**config.mk**
```make
export PLATFORM = asap7
export DESIGN_NAME = bram_arbiter
export DESIGN_NICKNAME = d
export VERILOG_FILES = /design/src/rtl/bram_arb_pkg.sv /design/src/rtl/bram_arb_rr.sv /design/src/rtl/bram_arbiter.sv
export SDC_FILE = /design/constraint.sdc
export NUM_CORES = 1
export LEC_CHECK = 0
export ABC_AREA = 0
export BUFFER_PORTS_ARGS = -buffer_cell BUFx3_ASAP7_75t_R
export CORE_MARGIN = 1
export CORE_UTILIZATION = 49
export CORNER = WC
export DETAILED_ROUTE_END_ITERATION = 6
export GPL_TIMING_DRIVEN = 0
export HOLD_SLACK_MARGIN = 10.0
export PLACE_DENSITY = 0.86
export SLEW_MARGIN = 20
export SYNTH_ARGS = -nofsm -noshare
export SYNTH_HDL_FRONTEND = slang
export SYNTH_HIERARCHICAL = 1
export SYNTH_MINIMUM_KEEP_SIZE = 0
export SYNTH_SLANG_ARGS = --single-unit
```
**constraint.sdc**
```tcl
# times in ps, capacitances in fF
create_clock -name clka -period 940 [get_ports clka]
set_clock_uncertainty 20 [all_clocks]
set_input_delay 282 -clock clka [delete_from_list [all_inputs] [get_ports clka]]
set_output_delay 282 -clock clka [all_outputs]
set_load 2 [all_outputs]
```
**src/rtl/bram_arb_pkg.sv**
```systemverilog
// ============================================================================
// bram_arb_pkg : shared FSM state type and port-index constants for bram_arbiter
// Rev 1.0
// ============================================================================
`default_nettype none

package bram_arb_pkg;

  typedef enum logic [1:0] {
    ARB   = 2'd0,
    LOCK0 = 2'd1,
    LOCK1 = 2'd2
  } arb_state_e;

  localparam logic C_PORT0 = 1'b0;
  localparam logic C_PORT1 = 1'b1;

  function automatic arb_state_e lock_state(input logic port);
    return (port == C_PORT1) ? LOCK1 : LOCK0;
  endfunction

endpackage

`default_nettype wire

```
**src/rtl/bram_arb_rr.sv**
```systemverilog
// ============================================================================
// bram_arb_rr : two-way round-robin grant; BRAM_ARB_FIXED_PRIO_EN selects fixed
//               port-0 priority instead. Rev 1.0
// ============================================================================
`default_nettype none

module bram_arb_rr
  import bram_arb_pkg::*;
(
`ifndef BRAM_ARB_FIXED_PRIO_EN
  input  logic       clk_i,
  input  logic       rst_ni,
  input  logic [1:0] xfer_i,
`endif
  input  logic [1:0] req_i,
  output logic [1:0] gnt_o
);

`ifdef BRAM_ARB_FIXED_PRIO_EN
  assign gnt_o[C_PORT0] = req_i[C_PORT0];
  assign gnt_o[C_PORT1] = req_i[C_PORT1] & ~req_i[C_PORT0];
`else
  // Index of the port that transferred most recently; resets to 1 so port 0 wins first.
  logic last_q;

  always_ff @(posedge clk_i or negedge rst_ni) begin
    if (!rst_ni) begin
      last_q <= C_PORT1;
    end else if (xfer_i[C_PORT0]) begin
      last_q <= C_PORT0;
    end else if (xfer_i[C_PORT1]) begin
      last_q <= C_PORT1;
    end
  end

  always_comb begin
    gnt_o = req_i;
    if (req_i[C_PORT0] && req_i[C_PORT1]) begin
      gnt_o = (last_q == C_PORT1) ? 2'b01 : 2'b10;
    end
  end
`endif

endmodule

`default_nettype wire

```
**src/rtl/bram_arbiter.sv**
```systemverilog
// ============================================================================
// bram_arbiter : two requesters sharing one single-port BRAM with burst locking.
//                Optional BRAM_ARB_FIXED_PRIO_EN gives port 0 fixed priority. Rev 1.0
// ============================================================================
`default_nettype none

module bram_arbiter
  import bram_arb_pkg::*;
#(
  parameter int DATA_WIDTH = 16,
  parameter int ADDR_WIDTH = 9,
  parameter int MAX_BURST  = 8
) (
  input  logic                  clka,
  input  logic                  rsta_n,
  input  logic                  req0_valid,
  output logic                  req0_ready,
  input  logic                  req0_we,
  input  logic                  req0_lock,
  input  logic [ADDR_WIDTH-1:0] req0_addr,
  input  logic [DATA_WIDTH-1:0] req0_wdata,
  output logic                  rsp0_valid,
  output logic [DATA_WIDTH-1:0] rsp0_rdata,
  input  logic                  req1_valid,
  output logic                  req1_ready,
  input  logic                  req1_we,
  input  logic                  req1_lock,
  input  logic [ADDR_WIDTH-1:0] req1_addr,
  input  logic [DATA_WIDTH-1:0] req1_wdata,
  output logic                  rsp1_valid,
  output logic [DATA_WIDTH-1:0] rsp1_rdata,
  output logic                  bram_wea,
  output logic [ADDR_WIDTH-1:0] bram_addra,
  output logic [DATA_WIDTH-1:0] bram_dina,
  input  logic [DATA_WIDTH-1:0] bram_douta
);

  localparam logic [7:0] C_MAX_BURST = 8'(MAX_BURST);

  arb_state_e            state_q;
  logic [7:0]            beat_cnt_q;
  logic [1:0]            rd_pend_q;
  logic [ADDR_WIDTH-1:0] addr_q;
  logic [DATA_WIDTH-1:0] din_q;

  logic [1:0] req_v;
  logic [1:0] rr_gnt;
  logic [1:0] gnt;
  logic [1:0] xfer;
  logic [7:0] beat_inc;
  logic       own;
  logic       own_xfer;
  logic       own_valid;
  logic       own_lock;

  assign req_v = {req1_valid, req0_valid};

  bram_arb_rr u_rr (
`ifndef BRAM_ARB_FIXED_PRIO_EN
    .clk_i  (clka),
    .rst_ni (rsta_n),
    .xfer_i (xfer),
`endif
    .req_i  (req_v),
    .gnt_o  (rr_gnt)
  );

  always_comb begin
    case (state_q)
      LOCK0:   gnt = 2'b01;
      LOCK1:   gnt = 2'b10;
      default: gnt = rr_gnt;
    endcase
  end

  // Gating with reset keeps the BRAM write enable low the instant reset asserts.
  assign req0_ready = rsta_n & gnt[C_PORT0];
  assign req1_ready = rsta_n & gnt[C_PORT1];
  assign xfer       = req_v & {req1_ready, req0_ready};

  assign bram_wea = (xfer[C_PORT0] & req0_we) | (xfer[C_PORT1] & req1_we);

  always_comb begin
    bram_addra = addr_q;
    bram_dina  = din_q;
    if (xfer[C_PORT0]) begin
      bram_addra = req0_addr;
      bram_dina  = req0_wdata;
    end else if (xfer[C_PORT1]) begin
      bram_addra = req1_addr;
      bram_dina  = req1_wdata;
    end
  end

  assign own       = (state_q == LOCK1);
  assign own_xfer  = own ? xfer[C_PORT1] : xfer[C_PORT0];
  assign own_valid = own ? req1_valid : req0_valid;
  assign own_lock  = own ? req1_lock : req0_lock;
  assign beat_inc  = beat_cnt_q + 8'd1;

  assign rsp0_valid = rd_pend_q[C_PORT0];
  assign rsp1_valid = rd_pend_q[C_PORT1];
  assign rsp0_rdata = rd_pend_q[C_PORT0] ? bram_douta : '0;
  assign rsp1_rdata = rd_pend_q[C_PORT1] ? bram_douta : '0;

  always_ff @(posedge clka or negedge rsta_n) begin
    if (!rsta_n) begin
      state_q    <= ARB;
      beat_cnt_q <= 8'd0;
      rd_pend_q  <= 2'b00;
      addr_q     <= '0;
      din_q      <= '0;
    end else begin
      rd_pend_q <= xfer & ~{req1_we, req0_we};
      if (|xfer) begin
        addr_q <= bram_addra;
        din_q  <= bram_dina;
      end
      case (state_q)
        ARB: begin
          if (xfer[C_PORT0] && req0_lock) begin
            state_q    <= lock_state(C_PORT0);
            beat_cnt_q <= 8'd1;
          end else if (xfer[C_PORT1] && req1_lock) begin
            state_q    <= lock_state(C_PORT1);
            beat_cnt_q <= 8'd1;
          end
        end
        default: begin
          if (own_xfer) begin
            if (!own_lock || beat_inc == C_MAX_BURST) begin
              state_q    <= ARB;
              beat_cnt_q <= 8'd0;
            end else begin
              beat_cnt_q <= beat_inc;
            end
          end else if (!own_valid && !own_lock) begin
            state_q    <= ARB;
            beat_cnt_q <= 8'd0;
          end
        end
      endcase
    end
  end

endmodule

`default_nettype wire

```
After elaboration in Yosys (flattened, before gate mapping)
Index checks and enable logic that the tools add are counted.

Input bits: 74. Logic and storage cells: 59. Output and inout port bits: 62. Bits in registers: 38.

$add $sub $neg: 1. Equal/unequal tests: 5. Bitwise logic cells: 8. Reductions and logical operators: 13. Multiplexer cells: 26.

Operator list (count): $mux 16 (4); $mux 8 (6); $mux 9 (2); $mux 2 (8); $add 8x1->8 const B (1); $eq 8x4->1 const B (1); $mux 1 (5); $and 1x1->1 (4); $and 2x2->2 (2); $logic_and 1x1->1 (4); $pmux 2 s2 (1); $ne 3x1->1 const B (1); $ne 3x3->1 const B (1); $reduce_and 3->1 (1); $reduce_bool 3->1 (1); $eq 2x1->1 const B (1); $eq 2x2->1 const B (1); $logic_not 1->1 (2); $logic_not 2->1 (1); $not 2->2 (1); $reduce_and 2->1 (1); $reduce_bool 2->1 (1); $reduce_or 2->1 (1); $logic_or 1x1->1 (1); $or 1x1->1 (1).

Longest topological paths before layout
Gate-level depths: netlist of run 1.

Word-level depth: 9. Mapped depth: 10. Gate-level depth less buffers: 8.

By module
The synthesis of run 1 kept the hierarchy.

Modules (own cells, without submodules): bram_arbiter (sequential area each 14.026 um2, cells each 294, times used 1, area each 37.908 um2); bram_arb_rr (sequential area each 0.379 um2, cells each 7, times used 1, area each 0.860 um2).

Worst setup path before layout of run 1
No wires, ideal clock.

Path type: in2out. Start point: in req0_valid. End point: out bram_addra[2]. Path buffers: 1. Setup slack: 32.7 ps. Arrival: 605.3 ps. Data required time: 638.0 ps. Stages: 9. Path through: INVx2 AOI21x1 OR2x2 AO21x1 AND2x2 NAND2x1 INVx1 BUFx2 AO21x1.

Elaborated cells on any way between the ends: 8. Classes of those cells: mux: 4; bitwise: 3; reduce/logical: 1.

RTL lines: start: declaration (line bram_arbiter.sv:16) `input logic req0_valid,`; $logic_and 1x1->1 (line bram_arb_rr.sv:38) `if (req_i[C_PORT0] && req_i[C_PORT1]) begin`; $mux 2 * (line bram_arb_rr.sv:38); via rr_gnt[0] (line bram_arbiter.sv:47) `logic [1:0] rr_gnt;`; $pmux 2 s2 * (line bram_arbiter.sv:69) `case (state_q)`; $and 1x1->1 * (line bram_arbiter.sv:77) `assign req0_ready = rsta_n & gnt[C_PORT0];`; via req0_ready (line bram_arbiter.sv:17) `output logic req0_ready,`; $and 2x2->2 * (line bram_arbiter.sv:79) `assign xfer = req_v & {req1_ready, req0_ready};`; $mux 9 * (line bram_arbiter.sv:86) `if (xfer[C_PORT0]) begin`; end: declaration (line bram_arbiter.sv:33) `output logic [ADDR_WIDTH-1:0] bram_addra,`.

The timed path passes the listed nets; every way through them passes the cells marked *.

Final worst setup path of run 1
Start point: in req0_valid. End point: out bram_addra[2].

Elaborated cells on any way between the ends: 8. Classes of those cells: mux: 4; bitwise: 3; reduce/logical: 1.

RTL lines (line): $logic_and 1x1->1 (bram_arb_rr.sv:38); $mux 2 * (bram_arb_rr.sv:38); via rr_gnt[0] (bram_arbiter.sv:47); $pmux 2 s2 * (bram_arbiter.sv:69); $and 1x1->1 * (bram_arbiter.sv:77); $and 2x2->2 * (bram_arbiter.sv:79); $mux 9 * (bram_arbiter.sv:86).

Marks and branches as above.

==> results of run 1 <==
-- area by class of cell --
type                            instances  share of cell area
Timing Repair Buffer                  175               0.262
Tap cell                               64              0.0317
Buffer                                 18              0.0381
Clock inverter                          3             0.00421
Multi-Input combinational cell        200               0.352
Tie cell                               38              0.0282
Inverter                               41              0.0324
Clock buffer                            5             0.00619
Sequential cell                        38               0.245
-- power breakdown --
part,switching (µW),internal [µW],total (µW)
logic,62.1,73.7,136
registers,6.79,56.3,63.2
clock network,13.5,5.63,19.1
-- cells in the mapped netlist, types with 4 or more instances --
library cell and count:
AO32x1 4, AND4x1 4, BUFx2 13, AO21x1 15, AOI21x1 48, DFFASRHQNx1 38
OR2x2 5, INVx1 39, OA211x2 25, AND2x2 39, AND3x1 4, NOR2x1 9
NAND2x1 29
-- layout by cell type, fill, tap and decap left out --
master / netlist / final
NAND2x2: 0 / 1
OA22x2: 1 / 1
BUFx2: 13 / 46
AND2x4: 2 / 2
INVx2: 2 / 1
AO21x1: 15 / 15
AND5x1: 2 / 2
NAND3x2: 1 / 1
NAND3x1: 1 / 1
MAJx2: 1 / 1
OA21x2: 2 / 2
AO33x2: 1 / 1
OR3x1: 2 / 2
OAI21x1: 1 / 1
AND3x1: 4 / 4
DFFASRHQNx1: 38 / 38
INVx1: 39 / 38
AO32x1: 4 / 4
OA211x2: 25 / 25
NOR2x1: 9 / 9
AOI21x1: 48 / 48
INVx3: 0 / 2
NAND2x1: 29 / 28
AND4x1: 4 / 4
AND2x2: 39 / 39
BUFx12f: 0 / 3
AO221x1: 3 / 3
INVx5: 0 / 2
BUFx6f: 3 / 15
OR2x2: 5 / 5
BUFx3: 2 / 134
INVx4: 0 / 1
TIEHIx1: 2 / 38
OR4x1: 1 / 1
-- worst max path at each step --
| stage | slack (ps) | from | endpoint |
|---|---|---|---|
| after global routing | -13 | req0_valid | bram_addra[2] |
| after detailed placement | -87 | rsta_n | bram_addra[2] |
| final | -4 | req0_valid | bram_addra[2] |
| after CTS | 0.3 | req1_valid | bram_addra[8] |
| after global placement | -81 | rsta_n | bram_addra[2] |
| after floorplan | 33 | req0_valid | bram_addra[2] |
-- state kept, by name, indices dropped and copies added, names as in the netlist --
register     count
din_q           16
addr_q           9
beat_cnt_q       8
rd_pend_q        2
state_q          2
u_rr/last_q      1
-- stage by stage --
stage,worst slack [ps],hold WS (ps)
6_report,-3.68,77.4
5_1_grt,-13.0,80.9
4_1_cts,0.306,76.8
3_5_place_dp,-87.3,77.9
3_3_place_gp,-80.8,75.9
2_1_floorplan,32.7,70.5
-- metal layers --
metal / track usage / routed length, µm / vias to the layer above
M6: 0 / 0 / 0
M7: 0 / 0 / -
M2: 0.218 / 362 / 1833
M1: - / - / 1400
M5: 0.0483 / 71 / 0
M3: 0.189 / 471 / 270
M4: 0.0311 / 101 / 72
-- cell families (layout without fill, tap and decap cells) --
kind of cell               after synthesis  count (layout)  synth area share
and+or+nand+nor                         99              99             0.237
DFF                                     38              38             0.372
other                                    2              38           0.00226
adders and majority gates                1               1           0.00338
buffers and inverters                   61             242            0.0933
AOI/OAI and AO/OA                      100             100             0.293
-- timing repair --
item                       4_1_cts  5_1_grt
resized for setup               36       10
cloned                           2        0
pin swaps                        4       26
setup endpoints to repair       26       25
setup buffers                    8       30
==> flow_summary.toml, run 1 <==
[status]
violations = "negative setup slack"
status = "complete, but fails checks"

[job]
cap_violations = 0

[place]
gp_congestion = 0.535
port_buffers = 135
dp.cells = 536
hpwl_um = 763
placed_cell_area_um2 = 54.0

[setup_path]
worstSetupPathDepth = 11
slowest_stage = "OA211x2"
crit_family = "compound AO/OA/AOI/OAI gates"
r2r_cells = 9
ff2ff_setup_slack_ps = 386
max_stage_delay_ps = 57
critPathRequiredTime_ps = 638
start_kind = "input pin"
r2r_start = "state_q[1]"
cp.arrival_ps = 642
rr_endpoint = "state_q[0]"
crit_path_max_fanout = 7
critical_path_class = "in -> out"
cp-end-kind = "output pin"
crit_chain = "BUFx12f > INVx5 > AOI21x1 > OR2x2 > AO21x1 > AND2x2 > NAND2x2 > BUFx3 > OA211x2 > AO21x1 > BUFx3"
crit_buf_inv = 4

[cts]
clock_sinks = 38
cts_root_buf = "BUFx2"
clk_pin_slew_ps = 58
cts_tree = "done"
clk_path_buf_depth = 2
cts_hold_buffers = 0
htreeDepth = 2
cts_buffers = 5
clk_latency_ps = 84

[die]
die_y_um = 10.9
ios = 136
start_util = 0.507
core_area_um2 = 76.5
die_area_um2 = 119
die_w_um = 10.9
core.rowCount = 32

[cells_and_area]
antenna_cells = 0
fin_nets = 591
post-route-util = 0.769
final_area_um2 = 58.9
ff_latch_area_um2 = 14.4
fillCellCount = 408
drive_above_1_share = 0.544
multi_input_area_um2 = 20.7
syn2layout_area_growth_pct = 51.8
final_cells = 582

[timing]
timing.fmax_mhz = 1060
worst_slew_pin_slew_ps = 125
min_period_ps = 944
finalCritPeriodShare = 1.00
worst_slack_ps = -3.68
fin_tns_setup_ps = -4.56
slew_headroom = 0.609
rsz0062_at_grt = "yes"
finalHoldViolCount = 0
setup_viol = 2
drv_slew = 0

[global_route]
grt_pass1_wl_um = 1540
grt_pass1_vias = 3354
track_usage = 0.0989
grt_max_degree = 40
grt-ovfl-total = 0

[drt]
dr_total_vias = 3575
detail_route.wl_per_cell_um = 1.73
drt-pass1-iter-count = 4
antenna_left = 0
drtIter0Drc = 110
finalWirelength_um = 1010
remaining_drc_errors = 0
vias_per_cell = 6.14

[yosys]
synth.largest_area_cell = "DFFASRHQNx1"
async_reset_ff_frac = 1.00
seq_area_frac_synth = 0.372
syn-cell-area_um2 = 38.8
synth_area_leaders = "DFFASRHQNx1, AOI21x1, AND2x2, OA211x2, NAND2x1"
yosys_warnings = 33
yosysTopAreaCellShare = 0.372
ys_ff_latch = 38
syn_avg_cell_area_um2 = 0.129
synth_flop_cell = "DFFASRHQNx1"
syn_inst = 301
ys_types = 30

[power]
peakVddDrop_mv = 1.22
p_per_area_nw_per_um2 = 3720
leakagePower_uw = 0.772
p_total_uw = 219

[hold_path]
hold_class = "reg -> reg"
hold_depth = 1
hp-start = "u_rr/last_q"
min_to = "u_rr/last_q"
No activity file was read; power rests on OpenSTA's default activity.
==> run 2: changes to the inputs <==
CORE_UTILIZATION = 44   (was 49)
PLACE_DENSITY = 0.82   (was 0.86)
clock period = 785 ps   (was 940 ps; I/O delays follow)
==> run 2 against run 1 <==
Highest routed layer unchanged. Via count is 0.78% higher. First-iteration DRC count is 10% lower. The run still ends with negative setup slack unresolved. Largest power group unchanged. Global-route usage is 0.085 points lower.
==> flow_summary.toml, run 2 (synthesis gave the netlist of run 1 again) <==
[setup_path]
cp.arrival_ps = 577
critical_path_class = "in -> out"
start_kind = "input pin"
crit_path_max_fanout = 7
cp-end-kind = "output pin"
critPathRequiredTime_ps = 530

[drt]
drtIter0Drc = 99
vias_per_cell = 6.15
detail_route.wl_per_cell_um = 1.74
remaining_drc_errors = 0
finalWirelength_um = 1020
antenna_left = 0
drt-pass1-iter-count = 4
dr_total_vias = 3603

[cells_and_area]
syn2layout_area_growth_pct = 55.1
final_area_um2 = 60.1
final_cell_mix = "BUFx3, AOI21x1, BUFx2"
final_cells = 586
antenna_cells = 0
drive_above_1_share = 0.546
final_common_cell = "BUFx3"
regMostFlops = "din_q"
post-route-util = 0.701
largest_register_ffs = 16
fin_nets = 591
top_regs = "din_q: 16 flops, addr_q: 9 flops, beat_cnt_q: 8 flops"

[place]
gp_congestion = 0.536
placed_cell_area_um2 = 54.8
post-place-ws_ps = -124
dp.cells = 540
hpwl_um = 769
port_buffers = 135

[cts]
htreeDepth = 2
cts_buffers = 5
clk_latency_ps = 80
cts_tree = "done"
clk_path_buf_depth = 2
clock_sinks = 38
cts_hold_buffers = 0
clk_pin_slew_ps = 55
cts_root_buf = "BUFx2"

[power]
leakagePower_uw = 0.803
p_comb_frac = 0.620
peakVddDrop_mv = 1.49
seq_power_share = 0.274
clockPowerShare = 0.106
sw_frac_of_total = 0.361
p_per_area_nw_per_um2 = 4550
intPower_uw = 174
switchingPower_uw = 98.8

[global_route]
grt-ovfl-total = 0
grt_max_degree = 40
grt_pass1_wl_um = 1630
track_usage = 0.0980
grt_pass1_vias = 3567

[die]
die_w_um = 11.4
core_area_um2 = 85.8
core.rowCount = 34
start_util = 0.452
die_area_um2 = 130
ios = 136
die_y_um = 11.4

[timing]
timing.fmax_mhz = 1200
worst_slack_ps = -47.5
drv_slew = 0
min_period_ps = 832
worst_slew_pin_slew_ps = 91.3
finalHoldViolCount = 0
fin_tns_setup_ps = -1117
finalCritPeriodShare = 1.06
rsz0062_at_grt = "yes"
slew_headroom = 0.715
setup_viol = 26

[status]
status = "complete, but fails checks"
violations = "negative setup slack"

[job]
cap_violations = 0

[hold_path]
hold_class = "reg -> reg"
[run 2: cell count changes in the layout (fill, tap and decap cells not counted), moves of 2 or more]
cell / delta
BUFx10: +3
BUFx12f: +3
BUFx2: -6
INVx5: -2
NAND2x2: +2
[run 2: worst paths after layout]
check	endpoint	start	slack, ps	cells past startpoint
max in group asynchronous	u_rr/last_q	rsta_n	566	1
worst max-delay path	bram_dina[13]	req0_valid	-47	11
worst min-delay path	u_rr/last_q	u_rr/last_q	77	1
worst min register to register	u_rr/last_q	u_rr/last_q	77	1
worst max register to register	state_q[0]	u_rr/last_q	244	10
min in group asynchronous	beat_cnt_q[7]	rsta_n	125	1
[run 2: timing repair]
item                       in CTS  in global routing
gates resized for setup        37                  9
cloned                          4                  1
pin swaps                       7                 20
setup buffers                  18                 16
setup endpoints to repair      26                 26
[run 2: power by group through the flow]
stage               combinational, µW  clock [µW]  sequential, µW
floorplan                         102           0            75.7
global placement                  146           0            76.7
detailed placement                147           0            77.1
CTS                               159        29.4            75.7
global route                      178        30.9            76.1
finish                            170        29.0            75.1
[run 2: per-layer routing]
metal / track usage / routed length (µm)
M7: 0 / 0
M6: 0 / 0
M5: 0.0397 / 74
M4: 0.0300 / 128
M3: 0.195 / 489
M2: 0.216 / 326
[run 2: layout make-up]
type / count / area [µm²]
Clock inverter: 1 / 0.0729
Tap cell: 68 / 1.98
Inverter: 41 / 1.95
Tie cell: 38 / 1.66
Clock buffer: 7 / 0.773
Multi-Input combinational cell: 201 / 21.0
Timing Repair Buffer: 173 / 15.5
Fill cell: 448 / 25.6
Buffer: 19 / 2.76
Sequential cell: 38 / 14.4
[run 2: worst max-delay path, cell delays in order]
cell and delay, ps:
BUFx12f 19, INVx8 8, AOI21x1 23, OR2x2 41, AO21x1 31, AND2x4 32
NAND2x2 30, BUFx6f 40, OA211x2 61, AOI21x1 21, BUFx3 31
[run 2: per-stage QoR]
| stage | hold slack (ps) | power, µW |
|---|---|---|
| finish | 76.8 | 274 |
| global route | 81.9 | 285 |
| detailed placement | 78.6 | 224 |
| global placement | 76.2 | 223 |
| CTS | 78.4 | 264 |
| floorplan | 70.5 | 178 |
==> run 3: changes to the inputs <==
--- a/config.mk
+++ b/config.mk
@@ -10,3 +10,3 @@
 export CORE_MARGIN = 1
-export CORE_UTILIZATION = 44
+export CORE_UTILIZATION = 49
 export CORNER = WC
@@ -15,3 +15,3 @@
 export HOLD_SLACK_MARGIN = 10.0
-export PLACE_DENSITY = 0.82
+export PLACE_DENSITY = 0.86
 export SLEW_MARGIN = 20
==> constraint.sdc (replaced) <==
# times in ps, capacitances in fF
create_clock -name clka -period 820 [get_ports clka]
set_clock_uncertainty 20 [all_clocks]
set_input_delay 246 -clock clka [delete_from_list [all_inputs] [get_ports clka]]
set_output_delay 246 -clock clka [all_outputs]
set_load 1 [all_outputs]
==> run 3 against run 2 <==
The flow still finishes with violations (negative setup slack). Combinational power decreased by 10%. Wire length decreased by 0.20%. Sequential power decreased by 3.6%. Non-clock buffer count decreased by 1. Critical path depth unchanged. Hold slack got worse by 0.62 ps. Clock power decreased by 5%. Power decreased by 7.7%. Setup slack improved by 20 ps. Clock-buffer cell count unchanged. Via count increased by 0.11%. Final area decreased by 0.29%.
==> flow_summary.toml, run 3 (synthesis gave the netlist of run 1 again) <==
[drt]
vias_per_cell = 6.21
dr_total_vias = 3607
drtIter0Drc = 110
drt-pass1-iter-count = 3
antenna_left = 0
finalWirelength_um = 1020
remaining_drc_errors = 0
detail_route.wl_per_cell_um = 1.75

[cts]
clock_sinks = 38
cts_root_buf = "BUFx2"
htreeDepth = 2
clk_path_buf_depth = 2
clk_pin_slew_ps = 56
cts_tree = "done"
cts_hold_buffers = 0
clk_latency_ps = 81
cts_buffers = 5

[power]
leakagePower_uw = 0.796
p_total_uw = 253
p_per_area_nw_per_um2 = 4220
peakVddDrop_mv = 1.42

[setup_path]
cp-end-kind = "output pin"
crit_path_max_fanout = 5
ff2ff_setup_slack_ps = 247
critical_path_class = "in -> out"
worst_path_most_repeated_cell = "AOI21x1"
r2r_cells = 10
slowest_stage = "OA211x2"
crit_family = "compound AO/OA/AOI/OAI gates"
critPathRequiredTime_ps = 554
start_kind = "input pin"
max_stage_delay_ps = 61
crit_buf_inv = 4
rr_endpoint = "state_q[0]"
crit_chain = "BUFx12f > INVx5 > AOI21x1 > OR2x2 > AO21x1 > AND2x4 > NAND2x2 > BUFx6f > OA211x2 > AOI21x1 > BUFx3"
r2r_start = "state_q[1]"
cp.arrival_ps = 581

[die]
start_util = 0.507
die_y_um = 10.9
ios = 136
core.rowCount = 32
core_area_um2 = 76.5
die_area_um2 = 119
die_w_um = 10.9

[cells_and_area]
syn2layout_area_growth_pct = 54.6
final_common_cell = "BUFx3"
regMostFlops = "din_q"
final_cell_mix = "BUFx3, AOI21x1"
ff_latch_area_um2 = 14.4
top_regs = "din_q: 16 flops, addr_q: 9 flops, beat_cnt_q: 8 flops"
fin_nets = 590
largest_register_ffs = 16
antenna_cells = 0
drive_above_1_share = 0.549
fillCellCount = 376
multi_input_area_um2 = 21.1

[status]
status = "complete, but fails checks"
violations = "negative setup slack"

[place]
gp_congestion = 0.518
port_buffers = 135
hpwl_um = 752

[timing]
setup_viol = 25
finalCritPeriodShare = 1.03
rsz0062_at_grt = "yes"
slew_headroom = 0.696
worst_slew_pin_slew_ps = 97.4
worst_slack_ps = -27.4
drv_slew = 0
min_period_ps = 847
finalHoldViolCount = 0
fin_tns_setup_ps = -517
timing.fmax_mhz = 1180

[hold_path]
hp-start = "u_rr/last_q"
min_to = "u_rr/last_q"
hold_class = "reg -> reg"
hold_depth = 1

[job]
cap_violations = 0

[global_route]
grt_pass1_vias = 3448
grt_max_degree = 40
track_usage = 0.102
grt_pass1_wl_um = 1590
grt-ovfl-total = 0
run 3: cell count changes in the layout (fill, tap and decap cells not counted):
| cell | previous run | this run |
|---|---|---|
| BUFx12f | 6 | 7 |
| BUFx2 | 40 | 38 |
| BUFx3 | 135 | 139 |
| BUFx6f | 14 | 10 |
| INVx3 | 1 | 2 |
| INVx4 | 1 | 0 |
| INVx5 | 0 | 1 |
| INVx8 | 1 | 0 |
| NAND2x1 | 27 | 25 |
| NAND2x2 | 3 | 5 |
run 3: worst max-delay path by stage:
stage,endpoint,slack (ps),cells past startpoint,start
2_1_floorplan,bram_dina[10],0.3,9,req0_valid
3_3_place_gp,bram_addra[7],-116,8,rsta_n
3_5_place_dp,bram_addra[7],-121,8,rsta_n
4_1_cts,bram_dina[5],-26,11,req0_valid
5_1_grt,bram_dina[5],-36,11,req0_valid
6_report,bram_dina[5],-27,11,req0_valid
run 3: what timing repair did:
item	in CTS	in global routing
setup buffers	23	11
setup endpoints to repair	26	25
gates cloned	3	1
gates resized for setup	45	12
pin swaps	25	7
run 3: area by class of cell:
| class | instances | area share |
|---|---|---|
| plain buffers | 19 | 0.0435 |
| clock buffers | 7 | 0.0129 |
| clock inverters | 1 | 0.00122 |
| inverters | 41 | 0.0316 |
| multi-input cells | 201 | 0.352 |
| flip-flops and latches | 38 | 0.240 |
| well taps | 64 | 0.0311 |
| tie cells | 38 | 0.0277 |
| repair buffers | 172 | 0.260 |
run 3: metrics by stage:
step	std cells	worst slack (ps)	area (µm²)	utilization	hold slack, ps
2_1_floorplan	337	0.305	40.4	-	70.5
3_3_place_gp	536	-116	54.1	0.707	76.1
3_5_place_dp	536	-121	54.1	0.707	77.8
4_1_cts	569	-26.5	58.4	0.763	77.0
5_1_grt	581	-35.9	60.0	0.784	85.5
6_report	581	-27.4	60.0	0.784	76.2
run 3: layer usage:
layer | vias up | track usage | routed length (µm)
M3 | 288 | 0.198 | 493
M4 | 73 | 0.0281 | 100
M6 | 0 | 0 | 0
M5 | 0 | 0.0444 | 61
M7 | - | 0 | 0
M1 | 1399 | - | -
M2 | 1847 | 0.231 | 362
run 3: where the power goes:
group | switching (µW) | internal, µW
registers | 7.77 | 64.6
logic | 64.9 | 87.2
clock network | 14.3 | 13.3
